===== config.mk =====
export PLATFORM = ihp-sg13g2
export DESIGN_NAME = hazard_unit
export DESIGN_NICKNAME = d
export VERILOG_FILES = /design/src/rtl/hazard_pkg.sv /design/src/rtl/hazard_src_chk.sv /design/src/rtl/hazard_unit.sv
export SDC_FILE = /design/constraint.sdc
export NUM_CORES = 1
export LEC_CHECK = 0
export BUFFER_PORTS_ARGS = -buffer_cell sg13g2_buf_2
export CAP_MARGIN = 20
export CORE_AREA = 22 22 85 88
export CTS_CLUSTER_SIZE = 7
export DETAILED_ROUTE_END_ITERATION = 8
export DIE_AREA = 0 0 107 110
export HOLD_SLACK_MARGIN = 0.08
export PLACE_DENSITY = 0.84
export SYNTH_ARGS = -nofsm -noshare
export SYNTH_HDL_FRONTEND = slang
export SYNTH_SLANG_ARGS = --single-unit
export TNS_END_PERCENT = 1

===== constraint.sdc =====
create_clock -name clk -period 2.9 [get_ports clk]
set_input_delay 0.435 -clock clk [delete_from_list [all_inputs] [get_ports clk]]
set_output_delay 0.435 -clock clk [all_outputs]
set_load 0.005 [all_outputs]

===== src/rtl/hazard_pkg.sv =====
// Shared constants for the pipeline hazard controller: forwarding select codes
// and default field widths / md-unit latencies.
package hazard_pkg;

  // Forwarding select codes shared by all operand muxes.
  localparam logic [1:0] FWD_NONE = 2'd0;
  localparam logic [1:0] FWD_E    = 2'd1;
  localparam logic [1:0] FWD_M    = 2'd2;
  localparam logic [1:0] FWD_W    = 2'd3;

  // Default Tuse/Tnew field width.
  localparam int unsigned TW_DEF = 2;

  // Default md-unit occupancy after the instruction leaves E.
  localparam int unsigned MULT_LAT_DEF = 5;
  localparam int unsigned DIV_LAT_DEF  = 10;

endpackage


===== src/rtl/hazard_src_chk.sv =====
// Per-operand RAW checker for one D-stage source: finds the youngest matching
// producer among E and M, decides whether D must stall, and picks the D forward.
module hazard_src_chk
  import hazard_pkg::*;
#(
  parameter int unsigned REG_AW = 5,
  parameter int unsigned TW     = TW_DEF
) (
  input  logic [REG_AW-1:0] src,
  input  logic [TW-1:0]     tuse,
  input  logic [REG_AW-1:0] e_wdst,
  input  logic              e_we,
  input  logic [TW-1:0]     e_tnew,
  input  logic [REG_AW-1:0] m_wdst,
  input  logic              m_we,
  input  logic [TW-1:0]     m_tnew,
  output logic              stall,
  output logic [1:0]        fwd_sel
);

  logic e_match;
  logic m_match;

  // Register 0 is hardwired and never produces a hazard.
  assign e_match = (src != '0) && e_we && (src == e_wdst);
  assign m_match = (src != '0) && m_we && (src == m_wdst);

  // Youngest matching producer decides both stall and forward; older ones are ignored.
  always_comb begin
    stall   = 1'b0;
    fwd_sel = FWD_NONE;
    if (e_match) begin
      stall = (tuse < e_tnew);
      if (e_tnew == '0) fwd_sel = FWD_E;
    end else if (m_match) begin
      stall = (tuse < m_tnew);
      if (m_tnew == '0) fwd_sel = FWD_M;
    end
  end

endmodule


===== src/rtl/hazard_unit.sv =====
// Stall/forward controller for the 5-stage pipeline with a mult/div busy tracker.
// Optional feature: define HAZ_PERF_CNT_EN to add the saturating stall_cnt output.
module hazard_unit
  import hazard_pkg::*;
#(
  parameter int unsigned REG_AW   = 5,
  parameter int unsigned TW       = TW_DEF,
  parameter int unsigned MULT_LAT = MULT_LAT_DEF,
  parameter int unsigned DIV_LAT  = DIV_LAT_DEF
) (
  input  logic              clk,
  input  logic              reset_n,
  input  logic [REG_AW-1:0] D_rs,
  input  logic [REG_AW-1:0] D_rt,
  input  logic [TW-1:0]     D_tuse_rs,
  input  logic [TW-1:0]     D_tuse_rt,
  input  logic              D_md,
  input  logic [REG_AW-1:0] E_rs,
  input  logic [REG_AW-1:0] E_rt,
  input  logic [REG_AW-1:0] E_wdst,
  input  logic              E_we,
  input  logic [TW-1:0]     E_tnew,
  input  logic              E_md_start,
  input  logic              E_md_div,
  input  logic [REG_AW-1:0] M_rt,
  input  logic [REG_AW-1:0] M_wdst,
  input  logic              M_we,
  input  logic [TW-1:0]     M_tnew,
  input  logic [REG_AW-1:0] W_wdst,
  input  logic              W_we,
  output logic              stall,
  output logic              md_busy,
  output logic [1:0]        fwd_D_rs,
  output logic [1:0]        fwd_D_rt,
  output logic [1:0]        fwd_E_rs,
  output logic [1:0]        fwd_E_rt,
`ifdef HAZ_PERF_CNT_EN
  output logic [31:0]       stall_cnt,
`endif
  output logic              fwd_M_rt
);

  localparam int unsigned CW = $clog2(DIV_LAT + 1);

  logic          rs_stall;
  logic          rt_stall;
  logic          md_stall;
  logic [CW-1:0] cnt_q;

  hazard_src_chk #(
    .REG_AW (REG_AW),
    .TW     (TW)
  ) u_chk_rs (
    .src     (D_rs),
    .tuse    (D_tuse_rs),
    .e_wdst  (E_wdst),
    .e_we    (E_we),
    .e_tnew  (E_tnew),
    .m_wdst  (M_wdst),
    .m_we    (M_we),
    .m_tnew  (M_tnew),
    .stall   (rs_stall),
    .fwd_sel (fwd_D_rs)
  );

  hazard_src_chk #(
    .REG_AW (REG_AW),
    .TW     (TW)
  ) u_chk_rt (
    .src     (D_rt),
    .tuse    (D_tuse_rt),
    .e_wdst  (E_wdst),
    .e_we    (E_we),
    .e_tnew  (E_tnew),
    .m_wdst  (M_wdst),
    .m_we    (M_we),
    .m_tnew  (M_tnew),
    .stall   (rt_stall),
    .fwd_sel (fwd_D_rt)
  );

  // E operands forward from M (when ready) or W; E itself is never a source here.
  always_comb begin
    fwd_E_rs = FWD_NONE;
    fwd_E_rt = FWD_NONE;
    if ((E_rs != '0) && M_we && (E_rs == M_wdst)) begin
      if (M_tnew == '0) fwd_E_rs = FWD_M;
    end else if ((E_rs != '0) && W_we && (E_rs == W_wdst)) begin
      fwd_E_rs = FWD_W;
    end
    if ((E_rt != '0) && M_we && (E_rt == M_wdst)) begin
      if (M_tnew == '0) fwd_E_rt = FWD_M;
    end else if ((E_rt != '0) && W_we && (E_rt == W_wdst)) begin
      fwd_E_rt = FWD_W;
    end
  end

  assign fwd_M_rt = (M_rt != '0) && W_we && (M_rt == W_wdst);

  assign md_stall = D_md && (md_busy || E_md_start);
  assign stall    = rs_stall | rt_stall | md_stall;
  assign md_busy  = (cnt_q != '0);

  // md occupancy counter; the instruction already in E always advances (stall
  // only bubbles what enters E), so its start is never suppressed. Last start wins.
  always_ff @(posedge clk or negedge reset_n) begin
    if (!reset_n) begin
      cnt_q <= '0;
    end else if (E_md_start) begin
      cnt_q <= E_md_div ? CW'(DIV_LAT) : CW'(MULT_LAT);
    end else if (cnt_q != '0) begin
      cnt_q <= cnt_q - 1'b1;
    end
  end

`ifdef HAZ_PERF_CNT_EN
  logic [31:0] stall_cnt_q;

  // Saturating count of stalled cycles.
  always_ff @(posedge clk or negedge reset_n) begin
    if (!reset_n) begin
      stall_cnt_q <= '0;
    end else if (stall && (stall_cnt_q != 32'hFFFF_FFFF)) begin
      stall_cnt_q <= stall_cnt_q + 32'd1;
    end
  end

  assign stall_cnt = stall_cnt_q;
`endif

endmodule


===== ihp-sg13g2_excerpts/config.mk =====
# From ihp-sg13g2/config.mk (excerpt)
# A value set with ?= is a default, which the design's own settings replace.
export DONT_USE_CELLS += \
sg13g2_lgcp_1 \
sg13g2_sighold \
sg13g2_slgcp_1 \
sg13g2_dfrbp_2
export CORE_MARGIN ?= 17.5
export PLACE_DENSITY ?= 0.65
export MIN_ROUTING_LAYER    ?= Metal2
export MAX_ROUTING_LAYER    ?= Metal5

===== ihp-sg13g2_excerpts/tech.lef =====
# From ihp-sg13g2/lef/sg13g2_tech.lef (excerpt)
LAYER Metal1
  TYPE ROUTING ;
  DIRECTION HORIZONTAL ;
  PITCH 0.42 ;
  WIDTH 0.16 ;
END Metal1
LAYER Metal2
  TYPE ROUTING ;
  DIRECTION VERTICAL ;
  PITCH 0.48 ;
  WIDTH 0.20 ;
END Metal2
LAYER Metal3
  TYPE ROUTING ;
  DIRECTION HORIZONTAL ;
  PITCH 0.42 ;
  WIDTH 0.20 ;
END Metal3
LAYER Metal4
  TYPE ROUTING ;
  DIRECTION VERTICAL ;
  PITCH 0.48 ;
  WIDTH 0.20 ;
END Metal4
LAYER Metal5
  TYPE ROUTING ;
  DIRECTION HORIZONTAL ;
  PITCH 0.42 ;
  WIDTH 0.20 ;
END Metal5
# From ihp-sg13g2/lef/sg13g2_stdcell.lef (excerpt)
SITE CoreSite
  CLASS CORE ;
  SIZE 0.48 BY 3.78 ;
END CoreSite

===== ihp-sg13g2_excerpts/setRC.tcl =====
# From ihp-sg13g2/setRC.tcl (excerpt)
# kohm/um and pF/um, for estimates until the routed wires are extracted.
set_layer_rc -layer Metal2 -resistance 2.53519E-03 -capacitance 1.69121E-04
set_layer_rc -layer Metal3 -resistance 1.54329E-03 -capacitance 1.82832E-04
set_layer_rc -layer Metal4 -resistance 6.31424E-04 -capacitance 1.66454E-04
set_layer_rc -layer Metal5 -resistance 6.84051E-04 -capacitance 8.57431E-05
set_wire_rc -signal -resistance 2.07259E-03 -capacitance 1.73072E-04
set_wire_rc -clock -resistance 2.48603E-03 -capacitance 1.44812E-04

===== ihp-sg13g2_excerpts/cells.lib =====
/* An excerpt, not the whole library; the values are those that the flow read. Cells: for some kinds
   of gate, the type with the most instances after synthesis. Some cells of the worst setup path
   after synthesis are included. Delay tables are given for some arcs of that path. Where several
   tables fit an arc's edges, the slowest sets its delay; tables that set no delay on this path are
   left out. Further tables are examples, with their first few index points only. Other cells,
   attributes and tables are omitted. */
/* ihp-sg13g2/lib/sg13g2_stdcell_typ_1p20V_25C.lib */
library (sg13g2_stdcell_typ_1p20V_25C) {
  delay_model : table_lookup;
  capacitive_load_unit (1,pf);
  leakage_power_unit : "1pW";
  time_unit : "1ns";
  voltage_unit : "1V";
  input_threshold_pct_fall : 50;
  input_threshold_pct_rise : 50;
  nom_temperature : 25;
  nom_voltage : 1.2;
  output_threshold_pct_fall : 50;
  output_threshold_pct_rise : 50;
  slew_lower_threshold_pct_fall : 20;
  slew_lower_threshold_pct_rise : 20;
  slew_upper_threshold_pct_fall : 80;
  slew_upper_threshold_pct_rise : 80;
  operating_conditions (sg13g2_stdcell_typ_1p20V_25C) {
    process : 1;
    temperature : 25;
    voltage : 1.2;
  }
  power_lut_template (POWER_7x7ds1) {
    variable_1 : input_transition_time;
    variable_2 : total_output_net_capacitance;
  }
  lu_table_template (TIMING_DELAY_7x7ds1) {
    variable_1 : input_net_transition;
    variable_2 : total_output_net_capacitance;
  }
  cell (sg13g2_inv_1) {
    area : 5.4432;
    cell_leakage_power : 63.0032;
    pin (Y) {
      direction : "output";
      function : "!(A)";
    }
    pin (A) {
      direction : "input";
      capacitance : 0.00286745;
      rise_capacitance : 0.0029192;
      fall_capacitance : 0.00281571;
    }
  }
  cell (sg13g2_nand4_1) {
    area : 10.8864;
    cell_leakage_power : 91.5718;
    pin (Y) {
      direction : "output";
      function : "!(A*B*C*D)";
      timing () {
        related_pin : "D";
        timing_sense : negative_unate;
        timing_type : combinational;
        cell_fall (TIMING_DELAY_7x7ds1) {
          index_1 ("0.0186, 0.0966, 0.174, 0.3294, 0.6408, 1.263, 2.5074");
          index_2 ("0.001, 0.0234, 0.039, 0.0648, 0.108, 0.18, 0.3");
          values ( \
            "0.0829563, 0.26089, 0.383439, 0.585524, 0.924268, 1.4886, 2.429", \
            "0.108794, 0.289985, 0.412895, 0.615797, 0.954387, 1.51909, 2.45905", \
            "0.1265, 0.313436, 0.436884, 0.639755, 0.978807, 1.54337, 2.48389", \
            "0.15249, 0.354015, 0.480567, 0.684932, 1.02435, 1.58912, 2.53059", \
            "0.187634, 0.422377, 0.557601, 0.77073, 1.11463, 1.68012, 2.62139", \
            "0.228723, 0.531543, 0.685669, 0.918641, 1.28188, 1.86062, 2.80524", \
            "0.284925, 0.693449, 0.885356, 1.15815, 1.56272, 2.18255, 3.1595" \
          );
        }
      }
    }
    pin (A) {
      direction : "input";
      capacitance : 0.00287103;
      rise_capacitance : 0.00290247;
      fall_capacitance : 0.00283958;
    }
    pin (B) {
      direction : "input";
      capacitance : 0.00301034;
      rise_capacitance : 0.00310698;
      fall_capacitance : 0.00291369;
    }
    pin (C) {
      direction : "input";
      capacitance : 0.00302907;
      rise_capacitance : 0.00313842;
      fall_capacitance : 0.00291972;
    }
    pin (D) {
      direction : "input";
      capacitance : 0.00299934;
      rise_capacitance : 0.00312127;
      fall_capacitance : 0.00287742;
    }
  }
  cell (sg13g2_nor4_1) {
    area : 10.8864;
    cell_leakage_power : 99.7618;
    pin (Y) {
      direction : "output";
      function : "!(A+B+C+D)";
    }
    pin (A) {
      direction : "input";
      capacitance : 0.00298675;
      rise_capacitance : 0.0029524;
      fall_capacitance : 0.00302109;
    }
    pin (B) {
      direction : "input";
      capacitance : 0.003003;
      rise_capacitance : 0.00299387;
      fall_capacitance : 0.00301212;
    }
    pin (C) {
      direction : "input";
      capacitance : 0.00297233;
      rise_capacitance : 0.00298617;
      fall_capacitance : 0.00295848;
    }
    pin (D) {
      direction : "input";
      capacitance : 0.00283259;
      rise_capacitance : 0.00292446;
      fall_capacitance : 0.00274073;
    }
  }
  cell (sg13g2_nor4_2) {
    area : 21.7728;
    pin (Y) {
      direction : "output";
      function : "!(A+B+C+D)";
      timing () {
        related_pin : "A";
        timing_sense : negative_unate;
        timing_type : combinational;
        cell_rise (TIMING_DELAY_7x7ds1) {
          index_1 ("0.0186, 0.0966, 0.174, 0.3294, 0.6408, 1.263, 2.5074");
          index_2 ("0.001, 0.0468, 0.078, 0.1296, 0.216, 0.36, 0.6");
          values ( \
            "0.111204, 0.386114, 0.570494, 0.875226, 1.38517, 2.23498, 3.65122", \
            "0.13666, 0.41212, 0.597162, 0.9026, 1.41326, 2.26325, 3.67965", \
            "0.153314, 0.431654, 0.616906, 0.92241, 1.43355, 2.28362, 3.69974", \
            "0.175937, 0.465974, 0.651832, 0.95763, 1.47227, 2.31937, 3.73643", \
            "0.202236, 0.523651, 0.715443, 1.02435, 1.53574, 2.3867, 3.80406", \
            "0.226634, 0.61119, 0.819002, 1.14323, 1.66535, 2.51877, 3.93516", \
            "0.251214, 0.738489, 0.981652, 1.3404, 1.89618, 2.77534, 4.20275" \
          );
        }
      }
    }
    pin (A) {
      direction : "input";
      capacitance : 0.00575888;
      rise_capacitance : 0.00569235;
      fall_capacitance : 0.0058254;
    }
    pin (B) {
      direction : "input";
      capacitance : 0.00571716;
      rise_capacitance : 0.00569981;
      fall_capacitance : 0.0057345;
    }
    pin (C) {
      direction : "input";
      capacitance : 0.00567206;
      rise_capacitance : 0.00570015;
      fall_capacitance : 0.00564397;
    }
    pin (D) {
      direction : "input";
      capacitance : 0.00553397;
      rise_capacitance : 0.00571868;
      fall_capacitance : 0.00534926;
    }
  }
  cell (sg13g2_o21ai_1) {
    area : 9.072;
    cell_leakage_power : 126.64;
    pin (Y) {
      direction : "output";
      function : "!((A1+A2)*B1)";
    }
    pin (A1) {
      direction : "input";
      capacitance : 0.00337155;
      rise_capacitance : 0.00346418;
      fall_capacitance : 0.00327892;
    }
    pin (A2) {
      direction : "input";
      capacitance : 0.0033406;
      rise_capacitance : 0.00352754;
      fall_capacitance : 0.00315366;
    }
    pin (B1) {
      direction : "input";
      capacitance : 0.00320963;
      rise_capacitance : 0.00329962;
      fall_capacitance : 0.00311964;
    }
  }
  cell (sg13g2_xor2_1) {
    area : 14.5152;
    cell_leakage_power : 184.817;
    pin (X) {
      direction : "output";
      function : "(A^B)";
      timing () {
        related_pin : "A";
        timing_sense : positive_unate;
        timing_type : combinational;
        when : "!B";
        cell_fall (TIMING_DELAY_7x7ds1) {
          index_1 ("0.0186, 0.0966, 0.174, 0.3294, 0.6408, 1.263, 2.5074");
          index_2 ("0.001, 0.0234, 0.039, 0.0648, 0.108, 0.18, 0.3");
          values ( \
            "0.0876569, 0.14919, 0.184604, 0.242274, 0.338195, 0.498148, 0.764441", \
            "0.116582, 0.179129, 0.214719, 0.272396, 0.368409, 0.528318, 0.794548", \
            "0.136023, 0.200303, 0.236138, 0.293985, 0.390034, 0.549977, 0.81617", \
            "0.163493, 0.231387, 0.267732, 0.325972, 0.422253, 0.582286, 0.848592", \
            "0.200369, 0.275194, 0.312101, 0.370525, 0.467085, 0.627113, 0.893646", \
            "0.24492, 0.331652, 0.371307, 0.431074, 0.527331, 0.686868, 0.953072", \
            "0.297372, 0.403567, 0.447461, 0.510673, 0.610219, 0.771022, 1.03849" \
          );
        }
      }
      internal_power () {
        related_pin : "B";
        rise_power (POWER_7x7ds1) {
          index_1 ("0.0186, 0.0966, 0.174");
          index_2 ("0.001, 0.0234");
          values ( \
            "0.00742155, 0.00698425", \
            "0.00669373, 0.00663575", \
            "0.00653117, 0.00655329" \
          );
        }
      }
    }
    pin (A) {
      direction : "input";
      capacitance : 0.00574527;
      rise_capacitance : 0.00581365;
      fall_capacitance : 0.00567688;
    }
    pin (B) {
      direction : "input";
      capacitance : 0.00513561;
      rise_capacitance : 0.00521677;
      fall_capacitance : 0.00505445;
    }
  }
}

* Use of the excerpt's cells after synthesis *
cells by type
  cell                           count  total area (µm²)
  xor2_1                         27     391.9
  nor4_1                         12     130.6
  o21ai_1                        11     99.8
  inv_1                          7      38.1
  nand4_1                        5      54.4
  nor4_2                         1      21.8
  types not in the excerpt (15)  66     894.5
  total                          129    1,631.1

* Cell delays on the worst setup path before layout *
Ideal clock, no wire load.

start of the path
  path kind = input to output
  arrival at the input port = 0.4350 ns

arcs
  cell     arc     edges         input slew (ns)  fanout  load (pF)  arc delay (ns)  arrival at the output (ns)
  xor2_1   A -> X  fall -> fall  0.0000           1       0.0058     0.0940          0.5290
  nor4_2   A -> Y  fall -> rise  0.0523           1       0.0031     0.1350          0.6639
  nand4_1  D -> Y  rise -> fall  0.0916           4       0.0108     0.1864          0.8503
  and4_1   B -> X  fall -> fall  0.1551           1       0.0024     0.1292          0.9794
  or4_1    C -> X  fall -> fall  0.0251           1       0.0050     0.1838          1.1633

end of the path
  arrival time = 1.1633 ns
  data required time = 2.4650 ns
  slack = 1.3017 ns

==> flow_results.xml <==
<?xml version="1.0" encoding="UTF-8"?>
<metrics>
  <group name="global_route">
    <metric name="grt_pass1_vias" unit="">1182</metric>
    <metric name="grt_first_pass_wirelength" unit="um">7600</metric>
    <metric name="globalRouteOverflowTotal" unit="">0</metric>
    <metric name="globalRouteTotalUtil" unit="%">5.89</metric>
    <metric name="grt_antenna_before_repair" unit="">0</metric>
    <metric name="grt_start_max_net_pins" unit="">6</metric>
  </group>
  <group name="synthesis">
    <metric name="yosys_warnings" unit="">1</metric>
    <metric name="yosys-mux-area-fraction" unit="%">0</metric>
    <metric name="synth_cell_type_count" unit="">21</metric>
    <metric name="syn_nets" unit="">185</metric>
    <metric name="post_synthesis_compound_gate_area_fraction" unit="%">10.7</metric>
    <metric name="syn_inst" unit="">129</metric>
    <metric name="netlist_area" unit="um^2">1630</metric>
    <metric name="postSynthRegisterBits" unit="">4</metric>
    <metric name="synth.avg_cell_area" unit="um^2">12.6</metric>
    <metric name="post_synth_xor_area_fraction" unit="%">40.0</metric>
    <metric name="synth.yosys.seq_area_share" unit="%">12.0</metric>
    <metric name="synth_comb_area_leader" unit="">XOR/XNOR gates</metric>
    <metric name="synth_top_flop_cell" unit="">sg13g2_dfrbpq_1</metric>
    <metric name="yosys.area_share.simple" unit="%">34.9</metric>
  </group>
  <group name="drt">
    <metric name="routedWlPerCell" unit="um">25.3</metric>
    <metric name="route.detailed.drc" unit="">0</metric>
    <metric name="drt-total-wl" unit="um">5020</metric>
    <metric name="final_antenna_net_count" unit="">0</metric>
    <metric name="routed_via_density" unit="">5.54</metric>
    <metric name="detail_route.wirelength.metal2" unit="um">2650</metric>
    <metric name="metal4WireLength" unit="um">22</metric>
    <metric name="drt_iter0_markers" unit="">54</metric>
    <metric name="highest-signal-layer" unit="">Metal4</metric>
    <metric name="dr_wl_metal3" unit="um">2340</metric>
    <metric name="routed-via-count" unit="">1096</metric>
    <metric name="drt_pass1_iterations" unit="">4</metric>
  </group>
  <group name="power">
    <metric name="peakVddDrop" unit="uV">418</metric>
    <metric name="cellLeakagePower" unit="uW">0.119</metric>
    <metric name="cellPowerDensity" unit="nW/um^2">97.5</metric>
    <metric name="design_power_total" unit="uW">220</metric>
  </group>
  <group name="outcome">
    <metric name="run_status" unit="">complete, no violations</metric>
  </group>
  <group name="clocking">
    <metric name="clk_pin_slew" unit="ps">30</metric>
    <metric name="clock_sink_count" unit="">4</metric>
    <metric name="tritoncts" unit="">built</metric>
    <metric name="cts.path.max_buffers" unit="">2</metric>
    <metric name="clk_latency" unit="ps">130</metric>
    <metric name="clockRootBuffer" unit="">sg13g2_buf_2</metric>
    <metric name="post_cts_hold_buffer_count" unit="">0</metric>
    <metric name="cts_setup_buffers" unit="">0</metric>
    <metric name="cts_resized" unit="">0</metric>
    <metric name="inserted_clock_buffers" unit="">3</metric>
    <metric name="htree_levels" unit="">1</metric>
  </group>
  <group name="final_layout">
    <metric name="fin_nets" unit="">256</metric>
    <metric name="syn_to_final_growth" unit="%">38.4</metric>
    <metric name="fillCellCount" unit="">265</metric>
    <metric name="final_util" unit="%">55.9</metric>
    <metric name="layout.cells.most_common" unit="">sg13g2_buf_2</metric>
    <metric name="post_route_cells_drive_above_1_share" unit="%">35.9</metric>
    <metric name="layout_top_registers" unit="">cnt_q: 4 flops</metric>
    <metric name="leading_cell_types_in_the_layout_fill_and_taps_excluded" unit="">sg13g2_buf_2, sg13g2_xor2_1, sg13g2_xnor2_1</metric>
    <metric name="diodes_inserted" unit="">0</metric>
    <metric name="finalNonFillerCells" unit="">198</metric>
    <metric name="register_area" unit="um^2">196</metric>
    <metric name="largest_register_ffs" unit="">4</metric>
    <metric name="largest_register" unit="">cnt_q</metric>
    <metric name="multi_input_comb_area" unit="um^2">1400</metric>
  </group>
  <group name="placement">
    <metric name="dpl.cell_count" unit="">195</metric>
    <metric name="dp.final_hpwl" unit="um">4530</metric>
    <metric name="io_buffer_count" unit="">66</metric>
    <metric name="gp_routability_congestion" unit="">0.588</metric>
  </group>
  <group name="die">
    <metric name="initial_core_util" unit="%">40.4</metric>
    <metric name="area_of_the_core_region" unit="um^2">4040</metric>
    <metric name="nWellTaps" unit="">0</metric>
    <metric name="std_cell_rows" unit="">17</metric>
    <metric name="num_io_pins" unit="">67</metric>
    <metric name="design.die.area" unit="um^2">11800</metric>
    <metric name="dieWidth" unit="um">107</metric>
    <metric name="die_h" unit="um">110</metric>
  </group>
  <group name="critical_path">
    <metric name="worst_setup_end_kind" unit="">output port</metric>
    <metric name="timing.critical_path.arrival" unit="ps">1420</metric>
    <metric name="start_kind" unit="">primary input</metric>
    <metric name="worst_setup_path_type" unit="">primary input to output port</metric>
    <metric name="critPathRequiredTime" unit="ps">2470</metric>
    <metric name="crit_fanout" unit="">4</metric>
  </group>
  <group name="timing">
    <metric name="period_minus_slack" unit="ps">1860</metric>
    <metric name="worst_pin_slew" unit="ps">218</metric>
    <metric name="setup_viol" unit="">0</metric>
    <metric name="period_share" unit="%">64.0</metric>
    <metric name="timing.final.hold_violations" unit="">0</metric>
    <metric name="final_max_slew_viol_count" unit="">0</metric>
    <metric name="fanout_violations" unit="">0</metric>
    <metric name="final.setup.tns" unit="ps">0</metric>
    <metric name="max_slew_margin" unit="%">91.3</metric>
    <metric name="max_freq" unit="MHz">539</metric>
    <metric name="clock-skew-final" unit="ps">2.00</metric>
    <metric name="grt_setup_unrepaired" unit="">false</metric>
  </group>
  <group name="worst_hold_path">
    <metric name="timing.hold.worst.class" unit="">flip-flop to flip-flop</metric>
  </group>
  <group name="flow_run">
    <metric name="drv_cap" unit="">0</metric>
  </group>
</metrics>
==> report_power, final <==
part	internal [uW]	switching, uW
Sequential	81.7	4.40
Clock	20.1	12.2
Combinational	53.7	47.8
==> cells by family after synthesis <==
family / Yosys count
AOI/OAI and AO/OA: 18
xor gates and xnor gates: 45
and+or+nand+nor: 55
DFF: 4
buffers and inverters: 7
==> worst max-delay path, stage by stage <==
cell	delay (ps)
sg13g2_buf_2	80
sg13g2_xor2_1	110
sg13g2_nor4_2	140
sg13g2_nand4_1	240
sg13g2_and4_1	150
sg13g2_or4_1	180
sg13g2_buf_2	80
==> final cells by class <==
cell class,count,share of cell area (%)
clock buffer,3,1.21
inverter,7,1.69
multi-input combinational,118,61.9
sequential,4,8.68
timing repair buffer,66,26.5
==> metrics by stage <==
| step | hold slack (ps) | setup slack, ps | instance area [um^2] |
|---|---|---|---|
| after floorplan | 277 | 1300 | 1630 |
| after global placement | 292 | 1030 | 2230 |
| after detailed placement | 292 | 1030 | 2230 |
| after CTS | 300 | 1030 | 2260 |
| after global routing | 329 | 945 | 2260 |
| final | 298 | 1040 | 2260 |
==> worst paths after layout <==
check | startpoint | endpoint | slack, ps | depth (start not counted)
worst max-delay path | D_rt[4] | stall | 1040 | 7
worst min register to register | cnt_q[3]$_DFFE_PN0P_ | cnt_q[3]$_DFFE_PN0P_ | 300 | 2
worst min-delay path | cnt_q[3]$_DFFE_PN0P_ | cnt_q[3]$_DFFE_PN0P_ | 300 | 2
min in group asynchronous | reset_n | cnt_q[0]$_DFFE_PN0P_ | 500 | 1
worst max register to register | cnt_q[0]$_DFFE_PN0P_ | cnt_q[0]$_DFFE_PN0P_ | 2120 | 4
max in group asynchronous | reset_n | cnt_q[2]$_DFFE_PN0P_ | 2380 | 1
==> synthesized netlist by cell type, drive strengths merged, types with 4 or more instances <==
master	number	area share, %
and4	5	4.6
and2	4	2.2
nor3	9	5.0
xor2	27	24
dfrbpq	4	12
nor4	13	9.3
nand2b	4	2.2
inv	7	2.3
nand2	5	2.2
xnor2	18	16
nand4	5	3.3
a21oi	4	2.2
o21ai	11	6.1
==> metal layers <==
metal	global-route usage (%)	vias up
Metal4	0	0
Metal3	9.78	6
Metal5	0	-
Metal1	-	603
Metal2	14.3	487
Power figures use the tool's default switching activity.
